[src/rtl/tgt_pyld_st_arb_if.sv]
// tgt_pyld_st_arb_if
//   Merged payload-store stream between the arbiter and the payload buffer
//   store port.
//   valid/last/blen/qnum/data : beat from the selected producer
//   ready                     : store port accepts the beat
//   modport master : arbiter side (drives the beat, samples ready)
//   modport slave  : payload buffer side
`ifndef MSG_BLEN_WIDTH
`define MSG_BLEN_WIDTH 16
`endif
`ifndef P2P_DATA_W
`define P2P_DATA_W 64
`endif

interface tgt_pyld_st_arb_if;
    logic                       valid;
    logic                       last;
    logic [`MSG_BLEN_WIDTH-1:0] blen;
    logic [7:0]                 qnum;
    logic [`P2P_DATA_W-1:0]     data;
    logic                       ready;

    modport master (output valid, last, blen, qnum, data, input ready);
    modport slave  (input valid, last, blen, qnum, data, output ready);
endinterface

[src/rtl/tgt_pyld_st_arb.sv]
// tgt_pyld_st_arb
//   Round-robin, message-atomic arbiter sharing the payload-buffer store port
//   among REQ_NUM producers. Once a message starts (or is presented without
//   being accepted) the grant stays with that producer until its last beat
//   is accepted, so messages never interleave.
//   clk, rst          : clock, synchronous active-high reset
//   in_valid/in_last  : per-requester beat valid / last beat
//   in_blen/qnum/data : per-requester fields, requester i in slice i
//   in_ready          : per-requester ready, one-hot or zero
//   st_pyld_req       : merged store stream (interface, master side)
//   arb_owner         : currently selected requester
//   arb_busy          : message lock held
//   msg_cnt           : per-requester completed-message counters, present
//                       only when TGT_PYLD_ARB_STAT_EN is defined
`ifndef MSG_BLEN_WIDTH
`define MSG_BLEN_WIDTH 16
`endif
`ifndef P2P_DATA_W
`define P2P_DATA_W 64
`endif

// Per-requester 16-bit wrapping message counter.
module tgt_pyld_st_arb_cnt (
    input  logic        clk,
    input  logic        rst,
    input  logic        inc,
    output logic [15:0] cnt
);
    always_ff @(posedge clk) begin
        if (rst)      cnt <= '0;
        else if (inc) cnt <= cnt + 16'd1;
    end
endmodule

module tgt_pyld_st_arb #(
    parameter int REQ_NUM   = 4,
    parameter int REQ_IDX_W = $clog2(REQ_NUM)
) (
    input  logic                                    clk,
    input  logic                                    rst,
    input  logic [REQ_NUM-1:0]                      in_valid,
    input  logic [REQ_NUM-1:0]                      in_last,
    input  logic [REQ_NUM-1:0][`MSG_BLEN_WIDTH-1:0] in_blen,
    input  logic [REQ_NUM-1:0][7:0]                 in_qnum,
    input  logic [REQ_NUM-1:0][`P2P_DATA_W-1:0]     in_data,
    output logic [REQ_NUM-1:0]                      in_ready,
    tgt_pyld_st_arb_if.master                       st_pyld_req,
    output logic [REQ_IDX_W-1:0]                    arb_owner,
    output logic                                    arb_busy
`ifdef TGT_PYLD_ARB_STAT_EN
    ,
    output logic [REQ_NUM-1:0][15:0]                msg_cnt
`endif
);
    localparam logic [0:0]           IDLE     = 1'b0;
    localparam logic [0:0]           LOCKED   = 1'b1;
    localparam logic [REQ_IDX_W-1:0] LAST_IDX = REQ_IDX_W'(REQ_NUM - 1);

    logic [0:0]           lock;
    logic [REQ_IDX_W-1:0] owner, rr_ptr, rr_sel, sel;
    logic                 st_valid, st_last, hs;

    // base + k modulo REQ_NUM with an explicit compare (REQ_NUM need not be 2^n)
    function automatic logic [REQ_IDX_W-1:0] wrap_add(input logic [REQ_IDX_W-1:0] base,
                                                      input int k);
        int s;
        s = 32'(base) + k;
        if (s >= REQ_NUM) s = s - REQ_NUM;
        return REQ_IDX_W'(s);
    endfunction

    // Scan from the far end back to rr_ptr so the nearest valid wins.
    always_comb begin
        rr_sel = rr_ptr;
        for (int k = REQ_NUM - 1; k >= 0; k--) begin
            if (in_valid[wrap_add(rr_ptr, k)]) rr_sel = wrap_add(rr_ptr, k);
        end
    end

    assign sel      = (lock == LOCKED) ? owner : rr_sel;
    assign st_valid = (lock == LOCKED) ? in_valid[owner] : |in_valid;
    assign st_last  = st_valid & in_last[sel];
    assign hs       = st_valid & st_pyld_req.ready;

    // Fields are zeroed while nothing is offered so the port is quiet when idle.
    assign st_pyld_req.valid = st_valid;
    assign st_pyld_req.last  = st_last;
    assign st_pyld_req.blen  = st_valid ? in_blen[sel] : '0;
    assign st_pyld_req.qnum  = st_valid ? in_qnum[sel] : '0;
    assign st_pyld_req.data  = st_valid ? in_data[sel] : '0;

    assign arb_owner = sel;
    assign arb_busy  = lock;

    for (genvar i = 0; i < REQ_NUM; i++) begin : g_rdy
        assign in_ready[i] = (sel == REQ_IDX_W'(i)) & st_pyld_req.ready & st_valid;
    end

    always_ff @(posedge clk) begin
        if (rst) begin
            lock   <= IDLE;
            owner  <= '0;
            rr_ptr <= '0;
        end else if (hs && st_last) begin
            lock   <= IDLE;
            rr_ptr <= (sel == LAST_IDX) ? '0 : sel + 1'b1;
        end else if (hs) begin
            lock   <= LOCKED;
            owner  <= sel;
        end else if (lock == IDLE && st_valid) begin
            // Presented but not accepted: freeze the choice so a later,
            // higher-priority arrival cannot swap the beat under the consumer.
            lock   <= LOCKED;
            owner  <= sel;
        end
    end

`ifdef TGT_PYLD_ARB_STAT_EN
    for (genvar i = 0; i < REQ_NUM; i++) begin : g_cnt
        tgt_pyld_st_arb_cnt u_cnt (
            .clk (clk),
            .rst (rst),
            .inc (hs & st_last & (sel == REQ_IDX_W'(i))),
            .cnt (msg_cnt[i])
        );
    end
`endif
endmodule

[src/flat_wrapper.sv]
// flat-port wrapper written by rule: the top's interface ports become plain ports
module tgt_pyld_st_arb_flat 
#(
    parameter int REQ_NUM   = 4,
    parameter int REQ_IDX_W = $clog2(REQ_NUM)
)
  (clk, rst, in_valid, in_last, in_blen, in_qnum, in_data, in_ready, arb_owner, arb_busy, st_pyld_req_valid, st_pyld_req_last, st_pyld_req_blen, st_pyld_req_qnum, st_pyld_req_data, st_pyld_req_ready);
  tgt_pyld_st_arb_if st_pyld_req_i ();
  input  logic clk;
  input  logic rst;
  input  logic [REQ_NUM-1:0] in_valid;
  input  logic [REQ_NUM-1:0] in_last;
  input  logic [REQ_NUM-1:0][`MSG_BLEN_WIDTH-1:0] in_blen;
  input  logic [REQ_NUM-1:0][7:0] in_qnum;
  input  logic [REQ_NUM-1:0][`P2P_DATA_W-1:0] in_data;
  output logic [REQ_NUM-1:0] in_ready;
  output logic [REQ_IDX_W-1:0] arb_owner;
  output logic arb_busy;
  output wire logic [$bits(st_pyld_req_i.valid)-1:0] st_pyld_req_valid;
  output wire logic [$bits(st_pyld_req_i.last)-1:0] st_pyld_req_last;
  output wire logic [$bits(st_pyld_req_i.blen)-1:0] st_pyld_req_blen;
  output wire logic [$bits(st_pyld_req_i.qnum)-1:0] st_pyld_req_qnum;
  output wire logic [$bits(st_pyld_req_i.data)-1:0] st_pyld_req_data;
  input wire logic [$bits(st_pyld_req_i.ready)-1:0] st_pyld_req_ready;
  assign st_pyld_req_valid = st_pyld_req_i.valid;
  assign st_pyld_req_last = st_pyld_req_i.last;
  assign st_pyld_req_blen = st_pyld_req_i.blen;
  assign st_pyld_req_qnum = st_pyld_req_i.qnum;
  assign st_pyld_req_data = st_pyld_req_i.data;
  assign st_pyld_req_i.ready = st_pyld_req_ready;
  tgt_pyld_st_arb #(.REQ_NUM(REQ_NUM), .REQ_IDX_W(REQ_IDX_W)) u_core (.clk(clk), .rst(rst), .in_valid(in_valid), .in_last(in_last), .in_blen(in_blen), .in_qnum(in_qnum), .in_data(in_data), .in_ready(in_ready), .st_pyld_req(st_pyld_req_i), .arb_owner(arb_owner), .arb_busy(arb_busy));
endmodule
[config.mk]
export PLATFORM = ihp-sg13g2
export DESIGN_NAME = tgt_pyld_st_arb_flat
export DESIGN_NICKNAME = d
export VERILOG_FILES = /design/src/rtl/tgt_pyld_st_arb_if.sv /design/src/rtl/tgt_pyld_st_arb.sv /design/src/flat_wrapper.sv
export SDC_FILE = /design/constraint.sdc
export NUM_CORES = 1
export LEC_CHECK = 0
export ABC_AREA = 1
export BUFFER_PORTS_ARGS = -buffer_cell sg13g2_buf_2
export CAP_MARGIN = 10
export CORE_AREA = 18 18 141 144
export DETAILED_ROUTE_END_ITERATION = 12
export DIE_AREA = 0 0 159 162
export PLACE_DENSITY = 0.89
export SYNTH_ARGS = -nofsm -noshare
export SYNTH_HDL_FRONTEND = slang
export SYNTH_HIERARCHICAL = 1
export SYNTH_SLANG_ARGS = --single-unit
[constraint.sdc]
create_clock -name clk -period 1.7 [get_ports clk]
set_input_delay 0.17 -clock clk [delete_from_list [all_inputs] [get_ports clk]]
set_output_delay 0.17 -clock clk [all_outputs]
set_load 0.1 [all_outputs]
==> results of run 1 <==
[repair_timing]
action / in CTS
setup buffers: 36
gates cloned: 0
hold buffers: 0
gates resized for setup: 58
pin swaps: 54
setup endpoints to repair: 99
[logic make-up after synthesis]
| logic type | after synthesis |
|---|---|
| buf+inv | 64 |
| compound gates | 276 |
| other cells | 1 |
| simple gates | 77 |
| flops | 5 |
| xor+xnor | 2 |
[per-stage QoR]
stage	std cells	setup slack, ns
2_1_floorplan	429	-0.499
3_3_place_gp	967	-0.133
3_5_place_dp	967	-0.299
4_1_cts	993	-0.412
[Yosys cell counts, drive strengths merged]
| master | number |
|---|---|
| a22oi | 176 |
| a21oi | 97 |
| buf | 49 |
| nand2 | 32 |
| nor2 | 20 |
| inv | 15 |
| nand3 | 10 |
| nor2b | 6 |
| dfrbpq | 5 |
| nor3 | 5 |
| o21ai | 3 |
| nand2b | 2 |
| and2 | 1 |
| nor4 | 1 |
| tiehi | 1 |
| xnor2 | 1 |
| xor2 | 1 |
==> summary.md, run 1 <==
| Metric | Value |
|---|---|
| Worst EP Category | `primary output` |
| Netlist Area Pre-Place | `4560 sq um` |
| Worst setup endpoint GRT | `st_pyld_req_data[4]` |
| H-tree depth | `1` |
| Synth area leader | `a22oi_1` |
| Cells after Synth | `425` |
| Post-synthesis xor/xnor area fraction | `0.637%` |
| Yosys top cell area share | `41.9%` |
| Buffers added on ports | `459` |
| Sink Count | `5` |
| Sequential element share of the synthesized area | `5.38%` |
| Stop stage | `global routing (5_1_grt)` |
| Initial Util | `29.9%` |
| Largest family of logic cells by synthesized area | `compound AO/OA/AOI/OAI gates` |
| Yosys Warn Count | `4` |
| I/O Pins | `460` |
| Err | `[ERROR DPL-0033] detailed placement checks failed during check placement.` |
| Average cell area after synthesis | `10.7 sq um` |
| GP Congestion | `0.703` |
| Simple-Gate Fraction of Synth Area | `15.7%` |
| Num rows | `33` |
| Library cells used by synthesis | `29` |
| Antenna violations before repair | `0` |
| Die Span Y | `162 microns` |
| Die Width | `159 microns` |
| Root buffer cell | `buf_4` |
| Post-synthesis register bit count | `5` |
| Clock Tree Buf Depth | `2` |
| Status | `did not finish` |
| DP Area | `13500 sq um` |
| Yosys chip area | `4550 sq um` |
| Final HPWL DP | `36.7 mm` |
| Mux contribution to synthesized area | `0%` |
| CTS Buf Count | `3` |
| Synth area leaders | `a22oi_1 42%, a21oi_1 19%, dfrbpq_1 5.4%, buf_2 3.6%, nand2_2 3.6%` |
| Post-synthesis compound-gate area fraction | `62.1%` |
| Largest net degree at the start of global routing | `9` |
==> run 2, diff against run 1 <==
CORE_AREA = unset   (was 18 18 141 144)
CORE_UTILIZATION = 20   (was unset)
DIE_AREA = unset   (was 0 0 159 162)
PLACE_DENSITY = unset   (was 0.89)
PLACE_DENSITY_LB_ADDON = 0.15   (was unset)
==> run 2 against run 1 <==
The flow now finishes, with violations (setup timing). Area after synthesis unchanged. Synthesized cell count unchanged.
==> summary.md, run 2 <==
| Metric | Value |
|---|---|
| Clock Tree Buf Depth | `2 (unchanged)` |
| CTS Buf Count | `3 (unchanged)` |
| Vias in the first global route | `5967` |
| Worst setup SP type | `flop` |
| Cell mode on critical path | `buf_16` |
| Hold_ws | `0.203 ns` |
| Hold path start | `rst` |
| Hold Path End | `u_core/rr_ptr[1]` |
| Most frequent cell after synthesis | `a22oi_1` |
| Fin crit period | `2.07 ns` |
| DR vias/cell | `5.70` |
| Crit end category | `output pin` |
| Iteration-0 DRC Markers | `329` |
| Average cell area after synthesis | `10.7 sq um (unchanged)` |
| Library cells used by synthesis | `29 (unchanged)` |
| Worst Clk Skew | `0.00289 ns` |
| Setup slack after layout | `-0.373 ns` |
| Commonest non-fill, non-tap cell in the layout | `buf_2` |
| Clock slew at reported path FFs | `0.02 ns` |
| Number of fill cells | `1034` |
| Flop2flop setup slack | `-0.14 ns` |
| Die ar. | `34600 sq um` |
| Synth area leader | `a22oi_1` |
| Final #Nets | `1357` |
| Final HPWL DP | `30.1 mm (-18%)` |
| Synth area leaders | `a22oi_1 42%, a21oi_1 19%, dfrbpq_1 5.4%, buf_2 3.6%, nand2_2 3.6%` |
| Final hold violations | `0` |
| Kind of cell adding the most delay to the critical path | `buffers and inverters` |
| R2r endpoint | `u_core/owner[0]` |
| I/O Pins | `460 (unchanged)` |
| Cts-stage hold buffer count | `0 (unchanged)` |
| Yosys chip area | `4550 sq um (unchanged)` |
| Failing checks | `setup timing` |
| Crit path DAT | `1.90 ns` |
| Root buffer cell | `buf_8` |
| Worst path cell trace | `xnor2_1 -> buf_1 -> and2_1 -> buf_1 -> nor2_2 -> nand2_2 -> a21oi_2 -> inv_2 -> nand3_1 -> inv_4 -> buf_16 -> buf_16 -> buf_16 -> a22oi_1 -> a21oi_2 -> buf_16` |
| Post-synthesis register bit count | `5 (unchanged)` |
| GRT Total Usage | `12.3%` |
| Num rows | `39 (+18%)` |
| Drt drc | `0` |
| Buffers added on ports | `459 (unchanged)` |
| DR WL/cell | `35.0 microns` |
| Share of the clock period used by the worst path | `122%` |
| Most frequent cells in the layout | `385 x buf_2, 176 x a22oi_1, 127 x buf_16` |
| Largest net degree at the start of global routing | `9` |
| Cells after Synth | `425 (unchanged)` |
| Yosys Warn Count | `4 (unchanged)` |
| Slowest CP cell | `dfrbpq_2` |
| Crit path buf inv count | `8` |
| Status | `complete, but fails checks` |
| Rel. slew slack | `89.5%` |
| Die Span Y | `186 microns (+15%)` |
| Crit-path max cell delay | `0.25 ns` |
| TritonCTS clock tree | `built` |
| Vias after detailed routing | `5658` |
| Synth top cells by count | `176 x a22oi_1, 95 x a21oi_1, 18 x buf_2` |
| Sequential element share of the synthesized area | `5.38% (unchanged)` |
| CP max FO | `8` |
| Crit Path Category | `reg -> out` |
| Well tap count | `0` |
| Reg2Reg Depth | `20` |
| Area Overhead vs Synth | `235%` |
| Post-layout util | `68.7%` |
| Core area | `22200 sq um` |
| Clock Latency Late Sink | `0.12 ns` |
| Endpoints failing setup | `98` |
| Min-delay worst type | `in -> reg` |
| Netlist Area Pre-Place | `4560 sq um (unchanged)` |
| WL Metal2 | `17.7 mm` |
| Initial Util | `20.5% (-9.3 points)` |
| Metal3 WL | `15.9 mm` |
| Die Width | `186 microns (+17%)` |
| Metal4 WL | `1.21 mm` |
| DRT Wirelength | `34.8 mm` |
| Final slew viol count | `0` |
| ANT cells | `0` |
| Max-fanout violation count | `0` |
| Fmax | `482 MHz` |
| Yosys top cell area share | `41.9% (unchanged)` |
| Worst r2r src | `u_core/rr_ptr[0]` |
| Unrepaired setup endpoints after global routing | `true` |
| Share of layout cells above drive strength 1 | `70.9%` |
| First-pass DRT Iterations | `5` |
| Tightest Pin Transition | `0.262 ns` |
| H-tree depth | `1 (unchanged)` |
| # Max-Cap Violations | `0` |
| First-pass GRT wire length | `46.9 mm` |
| GP Congestion | `0.668 (-4.9%)` |
| Antenna violations before repair | `0` |
| Data required, critical path | `1.53 ns` |
| Hold depth | `2` |
| GRT overflow | `0` |
| Detail Route Antenna Nets | `0` |
| Synth Flop Type | `dfrbpq_1` |
| Sink Count | `5 (unchanged)` |
-- run 2: cell counts after synthesis --
No cell type changed its count.
-- run 2: area by class of cell --
type                       count  area [sq um]  share of cell area (%)
clock buffer                   3          70.8                   0.464
sequential                     5           250                    1.64
clock inverter                 1          5.44                  0.0357
timing repair buffer         609         10700                    69.8
inverter                      15           122                   0.797
tie                            5          36.3                   0.238
multi-input combinational    355          4120                    27.0
-- run 2: how the worst max path moves through the flow --
stage / depth (start not counted) / to / slack, ns / from
after floorplan: 7 / st_pyld_req_data[34] / -0.50 / u_core/arb_busy
after global placement: 16 / st_pyld_req_data[22] / -0.20 / u_core/rr_ptr[0]
after detailed placement: 15 / st_pyld_req_data[22] / -0.35 / u_core/rr_ptr[0]
after CTS: 16 / st_pyld_req_data[49] / -0.32 / u_core/rr_ptr[0]
after global routing: 17 / st_pyld_req_data[8] / -0.53 / u_core/rr_ptr[0]
final: 16 / st_pyld_req_data[7] / -0.37 / u_core/rr_ptr[0]
-- run 2: logic make-up (layout without fill, tap and decap cells) --
family                    Yosys count  in the layout  share of synthesized area, %
AOI/OAI and AO/OA                 276            276                          62.1
and+or+nand+nor                    77             77                          15.7
buffers and inverters              64            628                          16.1
DFF                                 5              5                          5.38
xor gates and xnor gates            2              2                         0.637
other                               1              5                         0.159
-- run 2: metrics by stage --
stage | setup TNS, ns | cell area, sq um | worst slack (ns) | instances
floorplan | -39.84 | 5160 | -0.499 | 429
global placement | -10.80 | 13700 | -0.202 | 960
detailed placement | -17.19 | 13700 | -0.346 | 962
CTS | -25.21 | 14600 | -0.317 | 980
global route | -44.87 | 15300 | -0.533 | 993
finish | -30.41 | 15300 | -0.373 | 993
-- run 2: metal layers --
layer,global-route usage [%],share of wire [%]
Metal4,0.413,3.5
Metal5,0,0
Metal2,28.7,51
Metal3,20.8,46
-- run 2: worst reg2reg max path: stages, from the launching register on --
cell	delay, ns
dfrbpq_2	0.25
xnor2_1	0.16
buf_1	0.12
and2_1	0.12
nor2_2	0.04
nand2_2	0.05
nand2_2	0.05
buf_1	0.08
nand2_2	0.03
nand3_1	0.09
nand3_1	0.07
buf_4	0.12
buf_8	0.08
nor2b_2	0.03
nor2_2	0.08
nand2_2	0.07
nand2_2	0.08
nand2_2	0.08
nand2_2	0.04
nand2_2	0.04
nor2b_2	0.04
-- run 2: timing repair --
item / in CTS / in global routing
hold endpoints to repair: 0 / 0
pin swaps: 81 / 98
gates resized for setup: 69 / 52
setup endpoints to repair: 95 / 99
setup buffers: 22 / 18
Power of run 2 is left out: the tool's default activity adds up to more than one toggle a clock period on the data nets, which glitch-free logic cannot reach.
==> run 3, diff against run 2 <==
CORE_ASPECT_RATIO = 0.8   (was unset)
==> run 3 against run 2 <==
The flow still finishes with violations (setup timing). Clock skew fell by 0.00088 ns. Register-to-register slack gained 0.08 ns. Highest routed layer unchanged. Via count down 2.3%. Largest cell class unchanged.
==> summary.md, run 3 (synthesis gave the netlist of run 2 again) <==
| Metric | Value |
|---|---|
| First-pass DRT Iterations | `4 (-1)` |
| Endpoints failing setup | `92 (-6.1%)` |
| Final hold violations | `0 (unchanged)` |
| Share of layout cells above drive strength 1 | `72.5% (+1.7 points)` |
| Vias after detailed routing | `5527 (-2.3%)` |
| Fin crit period | `2.00 ns (-0.0711 ns)` |
| GP Congestion | `0.703 (+5.1%)` |
| CP max FO | `6 (-2)` |
| Area Overhead vs Synth | `227%` |
| Tightest Pin Transition | `0.224 ns (-0.0386 ns)` |
| Most frequent cells in the layout | `386 x buf_2, 176 x a22oi_1, 125 x buf_16` |
| DRT Wirelength | `33.9 mm (-2.5%)` |
| # Max-Cap Violations | `0 (unchanged)` |
| GRT Total Usage | `12.2% (-0.15 points)` |
| Final slew viol count | `0 (unchanged)` |
| Setup slack after layout | `-0.302 ns (+0.0711 ns)` |
| Crit end category | `output pin` |
| Iteration-0 DRC Markers | `315 (-4.3%)` |
| Well tap count | `0 (unchanged)` |
| Num rows | `35 (-10%)` |
| Worst Clk Skew | `0.00201 ns (-0.000882 ns)` |
| Sink Count | `5 (unchanged)` |
| Placement Setup Slack | `-0.527 ns (-0.181 ns)` |
| Buffers added on ports | `459 (unchanged)` |
| Final Cell Area | `14900 sq um (-2.4%)` |
| CTS Buf Count | `3 (unchanged)` |
| Register Area | `250 sq um (unchanged)` |
| DP Area | `13600 sq um (-0.36%)` |
| Share of the clock period used by the worst path | `118% (-4.2 points)` |
| H-tree depth | `1 (unchanged)` |
| Final Instance Count excl. Fillers | `969 (-2.4%)` |
| Commonest non-fill, non-tap cell in the layout | `buf_2` |
| Drt drc | `0 (unchanged)` |
| I/O Pins | `460 (unchanged)` |
| Post-layout util | `66.8% (-1.8 points)` |
| Status | `complete, but fails checks` |
| Detail Route Antenna Nets | `0 (unchanged)` |
| Hold path start | `rst` |
| Worst r2r src | `u_core/rr_ptr[0]` |
| Footprint of the multi-input gates | `4160 sq um (+0.84%)` |
| CP Launch Point | `u_core/rr_ptr[0]` |
| Clock Latency Late Sink | `0.12 ns (about the same)` |
| Die Width | `204 microns (+9.6%)` |
| Number of fill cells | `1081 (+4.5%)` |
| ANT cells | `0 (unchanged)` |
| Die Span Y | `170 microns (-8.6%)` |
| First-pass GRT wire length | `46.6 mm (-0.64%)` |
| GRT overflow | `0 (unchanged)` |
| Data required, critical path | `1.53 ns (about the same)` |
| Cts-stage hold buffer count | `0 (unchanged)` |
| TritonCTS clock tree | `built` |
| Initial Util | `20.5% (-0.065 points)` |
| Min-delay worst type | `in -> reg` |
| Largest net degree at the start of global routing | `9 (unchanged)` |
| Crit Path Category | `reg -> out` |
| Clock Tree Buf Depth | `2 (unchanged)` |
| DR WL/cell | `35.0 microns (-0.12%)` |
| Die ar. | `34700 sq um (+0.19%)` |
| DP Cell Count | `947 (-1.6%)` |
| Rel. slew slack | `91.1% (+1.5 points)` |
| Clock slew at reported path FFs | `0.02 ns (about the same)` |
| Failing checks | `setup timing` |
| Crit path DAT | `1.83 ns (-0.07 ns)` |
| Vias in the first global route | `5887 (-1.3%)` |
| Antenna violations before repair | `0 (unchanged)` |
| Fmax | `500 MHz (+3.6%)` |
| Max-fanout violation count | `0 (unchanged)` |
| Final HPWL DP | `29.9 mm (-0.65%)` |
| Unrepaired setup endpoints after global routing | `true` |
| Core area | `22300 sq um (+0.32%)` |
| Final #Nets | `1333 (-1.8%)` |
| Worst setup SP type | `flop` |
| Root buffer cell | `buf_8` |
| DR vias/cell | `5.70 (+0.10%)` |
-- run 3: cell types whose count changed in the layout (fill, tap and decap cells not counted), moves of 3 or more --
cell     delta
nand2_1     -3
nor2_1      -4
buf_1      -15
nand2_2     +3
nor2_2      +4
buf_8       -9
-- run 3: area by class of cell --
class / count / area share, %
Tie cell: 5 / 0.244
Inverter: 15 / 0.767
Timing Repair Buffer: 585 / 68.9
Clock inverter: 1 / 0.0365
Clock buffer: 3 / 0.475
Sequential cell: 5 / 1.68
Multi-Input combinational cell: 355 / 27.9
-- run 3: worst max-delay path: stages, from the launching register on --
cell      delay [ns]
dfrbpq_2        0.21
buf_8           0.09
nand2_2         0.05
buf_1           0.08
a21oi_2         0.10
nor2_2          0.05
nand2_2         0.05
nand3_1         0.07
nand3_1         0.09
nand3_1         0.18
inv_4           0.14
buf_16          0.12
buf_1           0.07
buf_2           0.08
a22oi_1         0.08
a21oi_2         0.12
buf_16          0.12
-- run 3: layer usage --
metal | wire, microns | global-route usage, %
Metal4 | 1130 | 0.223
Metal5 | 0 | 0
Metal2 | 17100 | 28.7
Metal3 | 15700 | 20.6
-- run 3: path summary, 6_finish.rpt --
| check | slack, ns | depth (start not counted) | endpoint |
|---|---|---|---|
| worst min register to register | 0.41 | 3 | u_core/owner[1] |
| worst min-delay path | 0.20 | 2 | u_core/rr_ptr[0] |
| worst max register to register | -0.06 | 18 | u_core/owner[1] |
| worst max-delay path | -0.30 | 16 | st_pyld_req_data[32] |
-- run 3: per-stage QoR --
step / TNS, ns / hold WS, ns
6_report: -19.48 / 0.198
5_1_grt: -34.39 / 0.193
4_1_cts: -20.12 / 0.187
3_5_place_dp: -16.46 / 0.316
3_3_place_gp: -9.34 / 0.315
2_1_floorplan: -39.84 / 0.224
-- run 3: what timing repair did --
action,CTS,global route
resized for setup,71,27
setup buffers,16,13
pin swaps,74,69
endpoints found under the setup margin,96,98
Power of run 3 is left out for the same reason.
